$ cat config.mk
export PLATFORM = ihp-sg13g2
export DESIGN_NAME = pcm1802_sample_packer_flat
export DESIGN_NICKNAME = d
export VERILOG_FILES = /design/src/rtl/pcm1802_sample_packer_if.sv /design/src/rtl/pcm1802_sample_packer.sv /design/src/flat_wrapper.sv
export SDC_FILE = /design/constraint.sdc
export NUM_CORES = 1
export LEC_CHECK = 0
export BUFFER_PORTS_ARGS = -buffer_cell sg13g2_buf_2
export CAP_MARGIN = 20
export CELL_PAD_IN_SITES_DETAIL_PLACEMENT = 1
export CELL_PAD_IN_SITES_GLOBAL_PLACEMENT = 2
export CORE_AREA = 20 20 343 281
export DETAILED_ROUTE_END_ITERATION = 12
export DIE_AREA = 0 0 363 301
export PLACE_DENSITY = 0.68
export SLEW_MARGIN = 5
export SYNTH_ARGS = -nofsm -noshare
export SYNTH_HDL_FRONTEND = slang
export SYNTH_SLANG_ARGS = --single-unit
$ cat constraint.sdc
create_clock -name clk_40MHz -period 1.4 [get_ports clk_40MHz]
set_clock_uncertainty 0.15 [all_clocks]
set_input_delay 0.07 -clock clk_40MHz [delete_from_list [all_inputs] [get_ports clk_40MHz]]
set_output_delay 0.07 -clock clk_40MHz [all_outputs]
set_load 0.01 [all_outputs]
$ cat src/rtl/pcm1802_sample_packer_if.sv
// Word stream from the sample packer toward the USB transfer path.
// The master presents show-ahead words; the slave accepts them with word_ready.
interface pcm1802_sample_packer_if;
  logic [15:0] word_out;
  logic        word_valid;
  logic        word_ready;

  modport master (output word_out, output word_valid, input word_ready);
  modport slave  (input word_out, input word_valid, output word_ready);
endinterface

$ cat src/rtl/pcm1802_sample_packer.sv
// Packs PCM1802 24-bit stereo pairs into 16-bit words behind a show-ahead FIFO.
// Optional header word with frame sequence number: define PCM_PACKER_FRAME_TAG_EN.
module pcm1802_sample_packer #(
  parameter int FIFO_DEPTH = 16
) (
  input  logic                    clk_40MHz,
  input  logic                    nReset,
  input  logic [23:0]             left_in,
  input  logic [23:0]             right_in,
  input  logic                    sample_ready_in,
  pcm1802_sample_packer_if.master word_if,
  output logic                    overflow,
  input  logic                    clear_overflow,
  output logic [15:0]             drop_count
);

`ifdef PCM_PACKER_FRAME_TAG_EN
  localparam int WPF = 4;
`else
  localparam int WPF = 3;
`endif
  localparam int AW = $clog2(FIFO_DEPTH);
  localparam logic [AW:0] SPACE_LIMIT = (AW+1)'(FIFO_DEPTH - WPF);
  localparam logic [1:0]  LAST_IDX    = 2'(WPF - 1);

  typedef enum logic {IDLE, WRITE} state_t;

  state_t          state, state_next;
  logic            s1, s2, s3;
  logic            frame_event, accept, drop;
  logic [23:0]     left_q, right_q;
  logic [1:0]      word_idx;
  logic            push, pop, word_valid_i;
  logic [15:0]     push_word;
  logic [AW-1:0]   rd_ptr, wr_ptr;
  logic [AW:0]     fifo_count;
  logic [15:0]     mem [FIFO_DEPTH];
`ifdef PCM_PACKER_FRAME_TAG_EN
  logic [7:0]      frame_seq, seq_q;
`endif

  // sample_ready_in is asynchronous; s3 gives the rising-edge detect.
  always_ff @(posedge clk_40MHz or negedge nReset) begin
    if (!nReset) begin
      s1 <= 1'b0;
      s2 <= 1'b0;
      s3 <= 1'b0;
    end else begin
      s1 <= sample_ready_in;
      s2 <= s1;
      s3 <= s2;
    end
  end

  assign frame_event = s2 & ~s3;
  assign accept      = frame_event && (state == IDLE) && (fifo_count <= SPACE_LIMIT);
  assign drop        = frame_event && !accept;

  always_ff @(posedge clk_40MHz or negedge nReset) begin
    if (!nReset) begin
      left_q  <= '0;
      right_q <= '0;
    end else if (accept) begin
      left_q  <= left_in;
      right_q <= right_in;
    end
  end

`ifdef PCM_PACKER_FRAME_TAG_EN
  // Sequence advances on every event, so dropped frames appear as gaps.
  always_ff @(posedge clk_40MHz or negedge nReset) begin
    if (!nReset) begin
      frame_seq <= '0;
      seq_q     <= '0;
    end else begin
      if (frame_event) frame_seq <= frame_seq + 8'd1;
      if (accept)      seq_q     <= frame_seq;
    end
  end
`endif

  always_ff @(posedge clk_40MHz or negedge nReset) begin
    if (!nReset) begin
      overflow   <= 1'b0;
      drop_count <= '0;
    end else if (clear_overflow) begin
      overflow   <= 1'b0;
      drop_count <= '0;
    end else if (drop) begin
      overflow <= 1'b1;
      if (drop_count != 16'hFFFF) drop_count <= drop_count + 16'd1;
    end
  end

  always_ff @(posedge clk_40MHz or negedge nReset) begin
    if (!nReset) begin
      state    <= IDLE;
      word_idx <= '0;
    end else begin
      state <= state_next;
      if (state == WRITE && word_idx != LAST_IDX) word_idx <= word_idx + 2'd1;
      else                                        word_idx <= '0;
    end
  end

  always_comb begin
    state_next = state;
    case (state)
      IDLE:    if (accept) state_next = WRITE;
      WRITE:   if (word_idx == LAST_IDX) state_next = IDLE;
      default: state_next = IDLE;
    endcase
  end

  always_comb begin
    push      = (state == WRITE);
    push_word = 16'h0000;
`ifdef PCM_PACKER_FRAME_TAG_EN
    case (word_idx)
      2'd0:    push_word = {8'hA5, seq_q};
      2'd1:    push_word = left_q[23:8];
      2'd2:    push_word = {left_q[7:0], right_q[23:16]};
      default: push_word = right_q[15:0];
    endcase
`else
    case (word_idx)
      2'd0:    push_word = left_q[23:8];
      2'd1:    push_word = {left_q[7:0], right_q[23:16]};
      default: push_word = right_q[15:0];
    endcase
`endif
  end

  assign word_valid_i       = (fifo_count != '0);
  assign pop                = word_valid_i & word_if.word_ready;
  assign word_if.word_valid = word_valid_i;
  assign word_if.word_out   = word_valid_i ? mem[rd_ptr] : 16'h0000;

  // Storage is deliberately left out of reset.
  always_ff @(posedge clk_40MHz) begin
    if (push) mem[wr_ptr] <= push_word;
  end

  always_ff @(posedge clk_40MHz or negedge nReset) begin
    if (!nReset) begin
      rd_ptr     <= '0;
      wr_ptr     <= '0;
      fifo_count <= '0;
    end else begin
      if (push) wr_ptr <= wr_ptr + AW'(1);
      if (pop)  rd_ptr <= rd_ptr + AW'(1);
      case ({push, pop})
        2'b10:   fifo_count <= fifo_count + (AW+1)'(1);
        2'b01:   fifo_count <= fifo_count - (AW+1)'(1);
        default: fifo_count <= fifo_count;
      endcase
    end
  end

endmodule
$ cat src/flat_wrapper.sv
// flat-port wrapper written by rule: the top's interface ports become plain ports
module pcm1802_sample_packer_flat 
#(
  parameter int FIFO_DEPTH = 16
)
  (clk_40MHz, nReset, left_in, right_in, sample_ready_in, overflow, clear_overflow, drop_count, word_if_word_out, word_if_word_valid, word_if_word_ready);
  pcm1802_sample_packer_if word_if_i ();
  input  logic clk_40MHz;
  input  logic nReset;
  input  logic [23:0] left_in;
  input  logic [23:0] right_in;
  input  logic sample_ready_in;
  output logic overflow;
  input  logic clear_overflow;
  output logic [15:0] drop_count;
  output wire logic [$bits(word_if_i.word_out)-1:0] word_if_word_out;
  output wire logic [$bits(word_if_i.word_valid)-1:0] word_if_word_valid;
  input wire logic [$bits(word_if_i.word_ready)-1:0] word_if_word_ready;
  assign word_if_word_out = word_if_i.word_out;
  assign word_if_word_valid = word_if_i.word_valid;
  assign word_if_i.word_ready = word_if_word_ready;
  pcm1802_sample_packer #(.FIFO_DEPTH(FIFO_DEPTH)) u_core (.clk_40MHz(clk_40MHz), .nReset(nReset), .left_in(left_in), .right_in(right_in), .sample_ready_in(sample_ready_in), .word_if(word_if_i), .overflow(overflow), .clear_overflow(clear_overflow), .drop_count(drop_count));
endmodule
==> impl_metrics.ini, run 1 <==
[sta]
finalHoldViolCount = 0
max_slew.worst_pin.slew_ns = 0.239
setup_viol = 16
slew_headroom_pct = 90.5
fanout_violations = 0
fin_ws_ns = -0.166
period_needed_ns = 1.57
rsz0062_at_grt = yes
fin_crit_sh_pct = 112
max_freq_mhz = 638
report.final.slew_viol_count = 0

[synth]
ys_types = 32
post_synth_inst_count = 1124
ys_warn_count = 1
synth-seq-area-share_pct = 57.7
ys_seq_elements = 340
postSynthAreaPerCell_um2 = 25.7
synth_area_mm2 = 0.0289

[grt]
globalRoute.totalOverflow = 0
grt_first_pass_wirelength_um = 83400
grt_max_degree = 9
grt_pass1_vias = 11000
antenna_found_initial = 0
groute.usage.overall_pct = 6.68

[final_layout]
fin_area_mm2 = 0.0374
diodes = 0
fill_cells = 5077
nNetsFinal = 1740
synthToLayoutAreaGrowth_pct = 29.4
drive_gt1_share_pct = 20.9

[pwr]
p_leak_nw = 3030
p_per_area_mw_per_mm2 = 1200
peakVddDrop_mv = 16.7
p_total_w = 0.0450

[drt]
first_iter_violations = 306
wl_metal3_um = 24300
metal2_length_um = 31000
routed_wirelength_um = 55400
remaining_drc_errors = 0
ant_nets = 0
first_pass_iters = 4
wl_per_cell_um = 32.8
via_per_inst = 5.69
top_layer = Metal4
num_vias = 9623
metal4_length_um = 94

[die]
die_h_um = 301
io_pins = 87
taps = 0
chipWidth_um = 363
start_util_pct = 34.8
die_area_mm2 = 0.109
row_count = 68
core_area_mm2 = 0.0829

[job]
drv_cap = 0

[run_status]
status = finished, violations left
violations = negative setup slack

[critical_path]
cp_max_fo = 8
crit_type = reg2out
crit_path_top_delay_cell = dfrbpq_2
slowest_delay_ns = 0.22
crit_chain = buf_16, buf_16, buf_8, mux4_1, nor2b_2, a21oi_2, o21ai_1, buf_2
startpoint_type = flip-flop
path_buf_inv = 4
crit_path_frequent_cell = buf_16
critPathTopFamily = buffers and inverters
crit_path_end_kind = output pin
worstPathRequired_ns = 1.18
worst_ep_arrival_time_ns = 1.35

[worst_hold_path]
hold_class = reg2reg

[placed_design]
post-dp-hpwl_um = 40800
portBuffers = 86
placed_cell_area_mm2 = 0.0331
gp_congestion = 0.467

[cts]
cts_tree = done
clock_latency_ns = 0.28
htree_levels = 3
clk_pin_slew_worst_paths_ns = 0.03
clockBufferDepth = 3
cts.sinks = 340
numCtsBuffers = 52
cts-root-buf = buf_16
-- repair_timing --
action	4_1_cts	5_1_grt
resized for setup	48	58
hold buffers	52	0
setup endpoints to repair	59	189
endpoints found under the hold margin	73	0
setup buffers	10	12
pin swaps	7	20
-- registers in the layout, indices dropped and copies added, names as in the netlist, 2 cells and up --
signal	cells
u_core.mem	256
u_core.left_q	24
u_core.right_q	24
u_core.drop_count	16
u_core.fifo_count	5
u_core.rd_ptr	4
u_core.wr_ptr	4
u_core.word_idx	2
-- stage by stage --
stage / hold slack [ns] / cells / util, % / setup TNS, ns / setup slack (ns)
after floorplan: -0.0478 / 1379 / - / 0 / 0.101
after global placement: 0.0145 / 1561 / 39.9 / -3.76 / -0.273
after detailed placement: 0.0147 / 1561 / 39.9 / -4.69 / -0.300
after CTS: 0.0419 / 1681 / 44.6 / -3.89 / -0.264
after global routing: 0.0489 / 1691 / 45.1 / -4.54 / -0.311
final: 0.0416 / 1691 / 45.1 / -2.24 / -0.166
-- final timing paths --
| check | end | from | slack [ns] | cells past startpoint |
|---|---|---|---|---|
| setup / recovery | word_if_word_out[8] | u_core.rd_ptr[0] | -0.17 | 8 |
| hold / removal | u_core.s2 | u_core.s1 | 0.04 | 0 |
| setup reg to reg | u_core.drop_count[3] | u_core.fifo_count[2] | 0.08 | 7 |
| hold reg to reg | u_core.s2 | u_core.s1 | 0.04 | 0 |
| max in group asynchronous | u_core.drop_count[12] | nReset | 0.34 | 4 |
| min in group asynchronous | u_core.left_q[13] | nReset | 0.36 | 3 |
-- cell usage in the layout (no fill, tap or decap), types with 3 or more instances in the layout --
master         count
dfrbpq_1         334
buf_16            67
nand2_2           11
tiehi            256
inv_1             13
nand2_1           31
a21oi_1           31
dlygate4sd3_1     52
buf_2            124
nor4_2             9
buf_8             68
nand2b_1           4
nor2b_2            8
and3_1             3
xor2_1             3
nor3_1             6
a21oi_2           11
mux4_1            64
mux2_2            11
nor2b_1           28
mux2_1           312
nand3_1           12
o21ai_1           36
buf_4             29
xnor2_1           18
nor3_2             4
nand4_1            5
and2_1             4
buf_1             89
dfrbpq_2           6
nand3b_1           5
nor2_1            24
-- metal layers --
| layer | up-vias | global-route usage, % |
|---|---|---|
| Metal2 | 4349 | 16.4 |
| Metal1 | 5254 | - |
| Metal3 | 20 | 10.9 |
| Metal4 | 0 | 0 |
| Metal5 | - | 0 |
-- report_power, final --
part           internal [W]  total, W  switching, W
registers            0.0193    0.0209       0.00156
clock network       0.00592   0.00892       0.00299
logic               0.00905    0.0152       0.00618
total                0.0343    0.0450        0.0107
-- kinds of logic after synthesis --
kind of cell	after synthesis	share of synthesized area, %
buf+inv	131	4.82
other cells	1	0.0251
compound gates	81	2.60
mux	387	28.7
flops	340	57.7
xor+xnor	21	1.06
simple gates	163	5.09
-- cell type report --
type | count | area [µm²] | area share, %
sequential | 340 | 16700 | 44.6
multi-input combinational | 652 | 11100 | 29.6
timing repair buffer | 372 | 5100 | 13.6
clock buffer | 57 | 2590 | 6.92
tie | 256 | 1860 | 4.97
inverter | 13 | 70.8 | 0.189
clock inverter | 1 | 10.9 | 0.0291
-- synth_stat cells --
master	count	share of area, %
a21oi_2	1	0.050
mux2_1	323	20
nand3b_1	5	0.22
xor2_1	3	0.15
and2_1	5	0.16
nor2_1	25	0.63
dfrbpq_1	340	58
mux4_1	64	8.4
nand2b_1	4	0.13
or2_1	2	0.063
buf_4	19	0.95
nor2b_1	35	1.1
nor3_1	8	0.25
nor4_1	8	0.30
and4_1	2	0.10
nor4_2	2	0.15
nand3_1	12	0.38
a21oi_1	41	1.3
inv_1	13	0.25
buf_8	12	0.98
o21ai_1	36	1.1
nor2b_2	1	0.044
buf_2	72	2.3
nand2_1	42	1.1
nand4_1	5	0.19
or3_1	2	0.088
xnor2_1	18	0.90
tiehi	1	0.025
and3_1	3	0.13
nor3_2	2	0.11
a21o_1	3	0.13
buf_1	15	0.38
No activity file was read; power rests on OpenSTA's default activity.
==> inputs of run 2 (changes only) <==
==> constraint.sdc (replaced) <==
create_clock -name clk_40MHz -period 1.9 [get_ports clk_40MHz]
set_clock_uncertainty 0.15 [all_clocks]
set_input_delay 0.095 -clock clk_40MHz [delete_from_list [all_inputs] [get_ports clk_40MHz]]
set_output_delay 0.095 -clock clk_40MHz [all_outputs]
set_load 0.01 [all_outputs]
==> run 2 against run 1 <==
Compared with the run above: the flow now finishes without violations; design area down 5.8%; clock power shrank 26%; sequential power is 26% lower; critical path type unchanged; largest cell class unchanged; largest power group unchanged.
==> impl_metrics.ini, run 2 (same netlist as run 1, synthesis figures left out) <==
[critical_path]
startpoint_type = flip-flop
worstPathRequired_ns = 1.65
crit_type = reg2out
cp_max_fo = 7
worst_ep_arrival_time_ns = 1.50
crit_path_end_kind = output pin
reg2reg_depth = 5

[die]
core_area_mm2 = 0.0829
die_area_mm2 = 0.109
io_pins = 87
chipWidth_um = 363
row_count = 68
die_h_um = 301
taps = 0
start_util_pct = 34.8

[grt]
globalRoute.totalOverflow = 0
grt_pass1_vias = 10900
grt_max_degree = 9
groute.usage.overall_pct = 6.43
antenna_found_initial = 0
grt_first_pass_wirelength_um = 81200

[placed_design]
placed_cells = 1514
gp_congestion = 0.467
dpl_worst_slack_ns = 0.259
post-dp-hpwl_um = 39000
portBuffers = 86

[cts]
numCtsBuffers = 52
cts_tree = done
cts_setup_buffers = 0
cts-root-buf = buf_16
clockBufferDepth = 3
clock_latency_ns = 0.28
htree_levels = 3
cts.sinks = 340
clk_pin_slew_worst_paths_ns = 0.03

[sta]
fin_crit_sh_pct = 91.8
final.setup.tns_ns = 0
period_needed_ns = 1.74
finalHoldViolCount = 0
rsz0062_at_grt = no
slew_headroom_pct = 79.6
fin_ws_ns = 0.157
max_freq_mhz = 574
report.final.slew_viol_count = 0
fanout_violations = 0
setup_viol = 0
max_slew.worst_pin.slew_ns = 0.512

[drt]
wl_per_cell_um = 32.6
metal2_length_um = 29700
num_vias = 9376
metal4_length_um = 324
wl_metal3_um = 22900
remaining_drc_errors = 0
via_per_inst = 5.77
first_pass_iters = 4
first_iter_violations = 287
ant_nets = 0
routed_wirelength_um = 52900

[final_layout]
final_common_cell = dfrbpq_1
fin_cells = 1624
final_cell_mix = dfrbpq_1 (338), mux2_1 (323), tiehi (256)
largest_register_ffs = 256
drive_gt1_share_pct = 12.8
final_util_pct = 42.4
diodes = 0
max_flop_register = u_core.mem
synthToLayoutAreaGrowth_pct = 21.9
nNetsFinal = 1673
top_regs = u_core.mem (256), u_core.left_q (24), u_core.right_q (24)

[run_status]
status = finished clean

[worst_hold_path]
hold_class = reg2reg
hold-path-cell-count = 0

[pwr]
p_per_area_mw_per_mm2 = 888
p_leak_nw = 3120
peakVddDrop_mv = 8.67
p_total_w = 0.0313

[job]
drv_cap = 0
run 2: path summary, 6_finish.rpt:
kind / slack, ns / startpoint / endpoint
min: 0.04 / u_core.s1 / u_core.s2
max: 0.16 / u_core.rd_ptr[0] / word_if_word_out[6]
max reg2reg: 0.27 / u_core.word_idx[0] / u_core.mem[3][1]
min in group asynchronous: 0.28 / nReset / u_core.right_q[3]
max in group asynchronous: 0.76 / nReset / u_core.rd_ptr[1]
min reg2reg: 0.04 / u_core.s1 / u_core.s2
run 2: what timing repair did:
action / 4_1_cts / 5_1_grt
resized for setup: 2 / 5
hold buffers: 52 / 0
pin swaps: 0 / 0
endpoints found under the setup margin: 12 / 16
hold endpoints to repair: 63 / 0
gates cloned: 0 / 0
run 2: report_power, final:
part / switching, W / total (W) / internal, W
clock network: 0.00222 / 0.00658 / 0.00436
registers: 0.00119 / 0.0154 / 0.0142
logic: 0.00400 / 0.00927 / 0.00527
total: 0.00741 / 0.0313 / 0.0238
run 2: metrics by stage:
stage          hold slack [ns]  cell area, µm²
2_1_floorplan          -0.0228           30700
3_3_place_gp            0.0372           31700
3_5_place_dp            0.0370           31700
4_1_cts                 0.0441           35200
5_1_grt                 0.0483           35200
6_report                0.0408           35200
run 2: critical path, cell delays in order (launching register included):
cell      delay [ns]
dfrbpq_2        0.26
buf_2           0.17
buf_2           0.21
mux4_1          0.26
nor2b_1         0.08
a21oi_1         0.08
o21ai_1         0.07
buf_2           0.10
run 2: area by class of cell:
class	instances	area, µm²
clock buffers	57	2590
clock inverters	1	10.9
fillers	5173	47700
inverters	13	70.8
multi-input cells	652	10800
flip-flops and latches	340	16700
tie cells	256	1860
repair buffers	305	3180
run 2: routing by layer:
layer / GRT usage, % / part of all wire (%) / vias up
Metal5: 0 / 0 / -
Metal4: 0.0196 / 0.61 / 0
Metal3: 10.3 / 43 / 52
Metal2: 16.0 / 56 / 4224
Metal1: - / - / 5100
==> inputs of run 3 (changes only) <==
--- a/config.mk
+++ b/config.mk
@@ -5,14 +5,16 @@
 export SDC_FILE = /design/constraint.sdc
 export NUM_CORES = 1
 export LEC_CHECK = 0
+export ABC_AREA = 1
 export BUFFER_PORTS_ARGS = -buffer_cell sg13g2_buf_2
 export CAP_MARGIN = 20
 export CELL_PAD_IN_SITES_DETAIL_PLACEMENT = 1
 export CELL_PAD_IN_SITES_GLOBAL_PLACEMENT = 2
-export CORE_AREA = 20 20 343 281
+export CORE_AREA = 20 20 301 248
+export CTS_CLUSTER_DIAMETER = 30
 export DETAILED_ROUTE_END_ITERATION = 12
-export DIE_AREA = 0 0 363 301
-export PLACE_DENSITY = 0.68
+export DIE_AREA = 0 0 321 268
+export PLACE_DENSITY = 0.91
 export SLEW_MARGIN = 5
 export SYNTH_ARGS = -nofsm -noshare
 export SYNTH_HDL_FRONTEND = slang
==> run 3 against run 2 <==
Compared with the run above: the flow now finishes with violations (max-fanout violations); die area down 21%; non-clock buffer count up 47; via count up 41%; combinational power down 7.7%; sequential power down 5%; global-route usage up 4.7 points; worst hold slack better by 0.0044 ns; synthesized area down 0.65%; critical endpoint is now u_core.drop_count[1].
==> impl_metrics.ini, run 3 <==
[synth]
postSynthAreaPerCell_um2 = 18.9
yosys-top-cells-count = dfrbpq_1 (340), mux2_1 (239), nand2_1 (182)
ys_seq_elements = 340
synth_top_area_share_pct = 58.0
synth_area_leaders = dfrbpq_1 (58%), mux2_1 (15%), nand2_1 (4.6%)
synth_area_mm2 = 0.0287
ys_types = 24
post_synth_inst_count = 1517
synth_most_common_cell = dfrbpq_1
ys.flop_type = dfrbpq_1
ys_warn_count = 1
post-synth-top-area-cell = dfrbpq_1
synth-seq-area-share_pct = 58.0

[grt]
globalRoute.totalOverflow = 0
grt_max_degree = 17
groute.usage.overall_pct = 11.1
grt_first_pass_wirelength_um = 110000
grt_pass1_vias = 13900
antenna_found_initial = 0

[pwr]
p_leak_nw = 1570
p_per_area_mw_per_mm2 = 923
peakVddDrop_mv = 19.7
p_total_w = 0.0362

[drt]
routed_wirelength_um = 74700
wl_per_cell_um = 34.5
num_vias = 13200
first_iter_violations = 774
ant_nets = 0
remaining_drc_errors = 0
via_per_inst = 6.10
first_pass_iters = 4

[final_layout]
max_flop_register = u_core.mem
synthToLayoutAreaGrowth_pct = 36.7
nNetsFinal = 2154
top_regs = u_core.mem (256), u_core.left_q (24), u_core.right_q (24)
drive_gt1_share_pct = 17.9
fill_cells = 3713
largest_register_ffs = 256
final_cell_mix = dfrbpq_1 (335), tiehi (256), mux2_1 (239)
final_common_cell = dfrbpq_1

[critical_path]
reg2reg_from = u_core.drop_count[1]
crit_type = reg2reg
startpoint_type = flip-flop
worstPathRequired_ns = 1.95
cp_max_fo = 8
startpoint = u_core.drop_count[1]
worst_ep_arrival_time_ns = 1.89
endpoint = u_core.drop_count[1]
rr_endpoint = u_core.drop_count[1]
reg2reg_depth = 12
crit_path_end_kind = flip-flop
reg2reg_setup_slack_ns = 0.06

[die]
core_area_mm2 = 0.0626
taps = 0
die_area_mm2 = 0.0860
io_pins = 87
chipWidth_um = 321
die_h_um = 268
start_util_pct = 45.8
row_count = 59

[placed_design]
post-dp-hpwl_um = 45900
portBuffers = 86
gp_congestion = 0.484

[worst_hold_path]
hold_class = reg2reg
hp-start = u_core.s1
hold-path-cell-count = 0

[cts]
cts_tree = done
cts-root-buf = buf_16
cts.sinks = 340
htree_levels = 4
clk_pin_slew_worst_paths_ns = 0.02
clockBufferDepth = 3
clock_latency_ns = 0.32
numCtsBuffers = 109

[sta]
fin_crit_sh_pct = 97.1
finalHoldViolCount = 0
final.setup.tns_ns = 0
period_needed_ns = 1.84
max_freq_mhz = 542
slew_headroom_pct = 80.7
setup_viol = 0
report.final.slew_viol_count = 0
rsz0062_at_grt = yes
max_slew.worst_pin.slew_ns = 0.484
fanout_violations = 1
fin_hold_ws_ns = 0.0452

[run_status]
violations = max-fanout violations
status = finished, violations left

[job]
drv_cap = 0
-- run 3: cell count changes in the layout (fill, tap and decap cells not counted), sizes merged, moves of 17 or more --
cell / previous run / this run
a21oi: 42 / 123
a22oi: 0 / 24
buf: 310 / 432
inv: 14 / 146
mux2: 323 / 239
mux4: 64 / 0
nand2: 42 / 205
nand3: 12 / 132
nor2b: 36 / 1
nor3: 10 / 27
o21ai: 36 / 136
-- run 3: critical path, cell delays in order (launching register included) --
cell and delay [ns]:
dfrbpq_2 0.20, nand2_2 0.07, nor3_2 0.09, nand4_1 0.18, nor3_2 0.14, nand4_1 0.18, nor3_2 0.18, nand3_1 0.15
nand2_2 0.07, nand2_2 0.05, buf_2 0.14, nand2_1 0.05, nand2_1 0.05
-- run 3: routing by layer --
metal / vias up / track usage, % / wire, µm
Metal5: - / 0 / 32
Metal2: 6376 / 29.5 / 42100
Metal4: 7 / 0.331 / 3100
Metal1: 6433 / - / -
Metal3: 399 / 16.0 / 29500
-- run 3: cells by family (layout without fill, tap and decap cells) --
group                     count (synthesis)  after routing  share of synthesized area (%)
xor gates and xnor gates                  9              9                          0.455
other                                     1            257                         0.0253
muxes                                   239            239                           15.1
DFF                                     340            340                           58.0
buffers and inverters                   235            630                           5.39
AOI/OAI and AO/OA                       284            284                           9.15
and+or+nand+nor                         409            409                           11.8
-- run 3: power by group --
part           internal, W  total, W  switching (W)
clock network      0.00949    0.0130        0.00355
logic              0.00349   0.00856        0.00507
registers           0.0135    0.0146        0.00109
total               0.0265    0.0362        0.00970
-- run 3: layout make-up --
cell class | count | area, µm² | area share, %
flip-flops and latches | 340 | 16700 | 42.5
clock buffers | 132 | 5600 | 14.3
multi-input cells | 941 | 10600 | 27.0
diodes | 1 | 5.44 | 0.0139
tie cells | 256 | 1860 | 4.74
clock inverters | 45 | 332 | 0.846
inverters | 101 | 564 | 1.44
repair buffers | 352 | 3630 | 9.24
-- run 3: worst min-delay path by stage --
stage / to
floorplan: u_core.s1
global placement: u_core.s2
detailed placement: u_core.s2
CTS: u_core.s2
global route: u_core.s2
finish: u_core.s2
-- run 3: per-stage QoR --
step / instances / worst slack [ns] / area (µm²) / util [%]
global placement: 1929 / 0.187 / 32000 / 51.0
global route: 2167 / -0.0633 / 39200 / 62.6
CTS: 2161 / 0.00928 / 38900 / 62.1
floorplan: 1772 / 0.110 / 30500 / -
detailed placement: 1929 / 0.0468 / 32000 / 51.0
finish: 2168 / 0.0559 / 39200 / 62.7
-- run 3: what timing repair did --
action                     4_1_cts  5_1_grt
hold buffers                    52        0
setup endpoints to repair       16       33
setup buffers                    3        6
hold endpoints to repair        60        0
gates resized for setup         41       67
pin swaps                        5       19
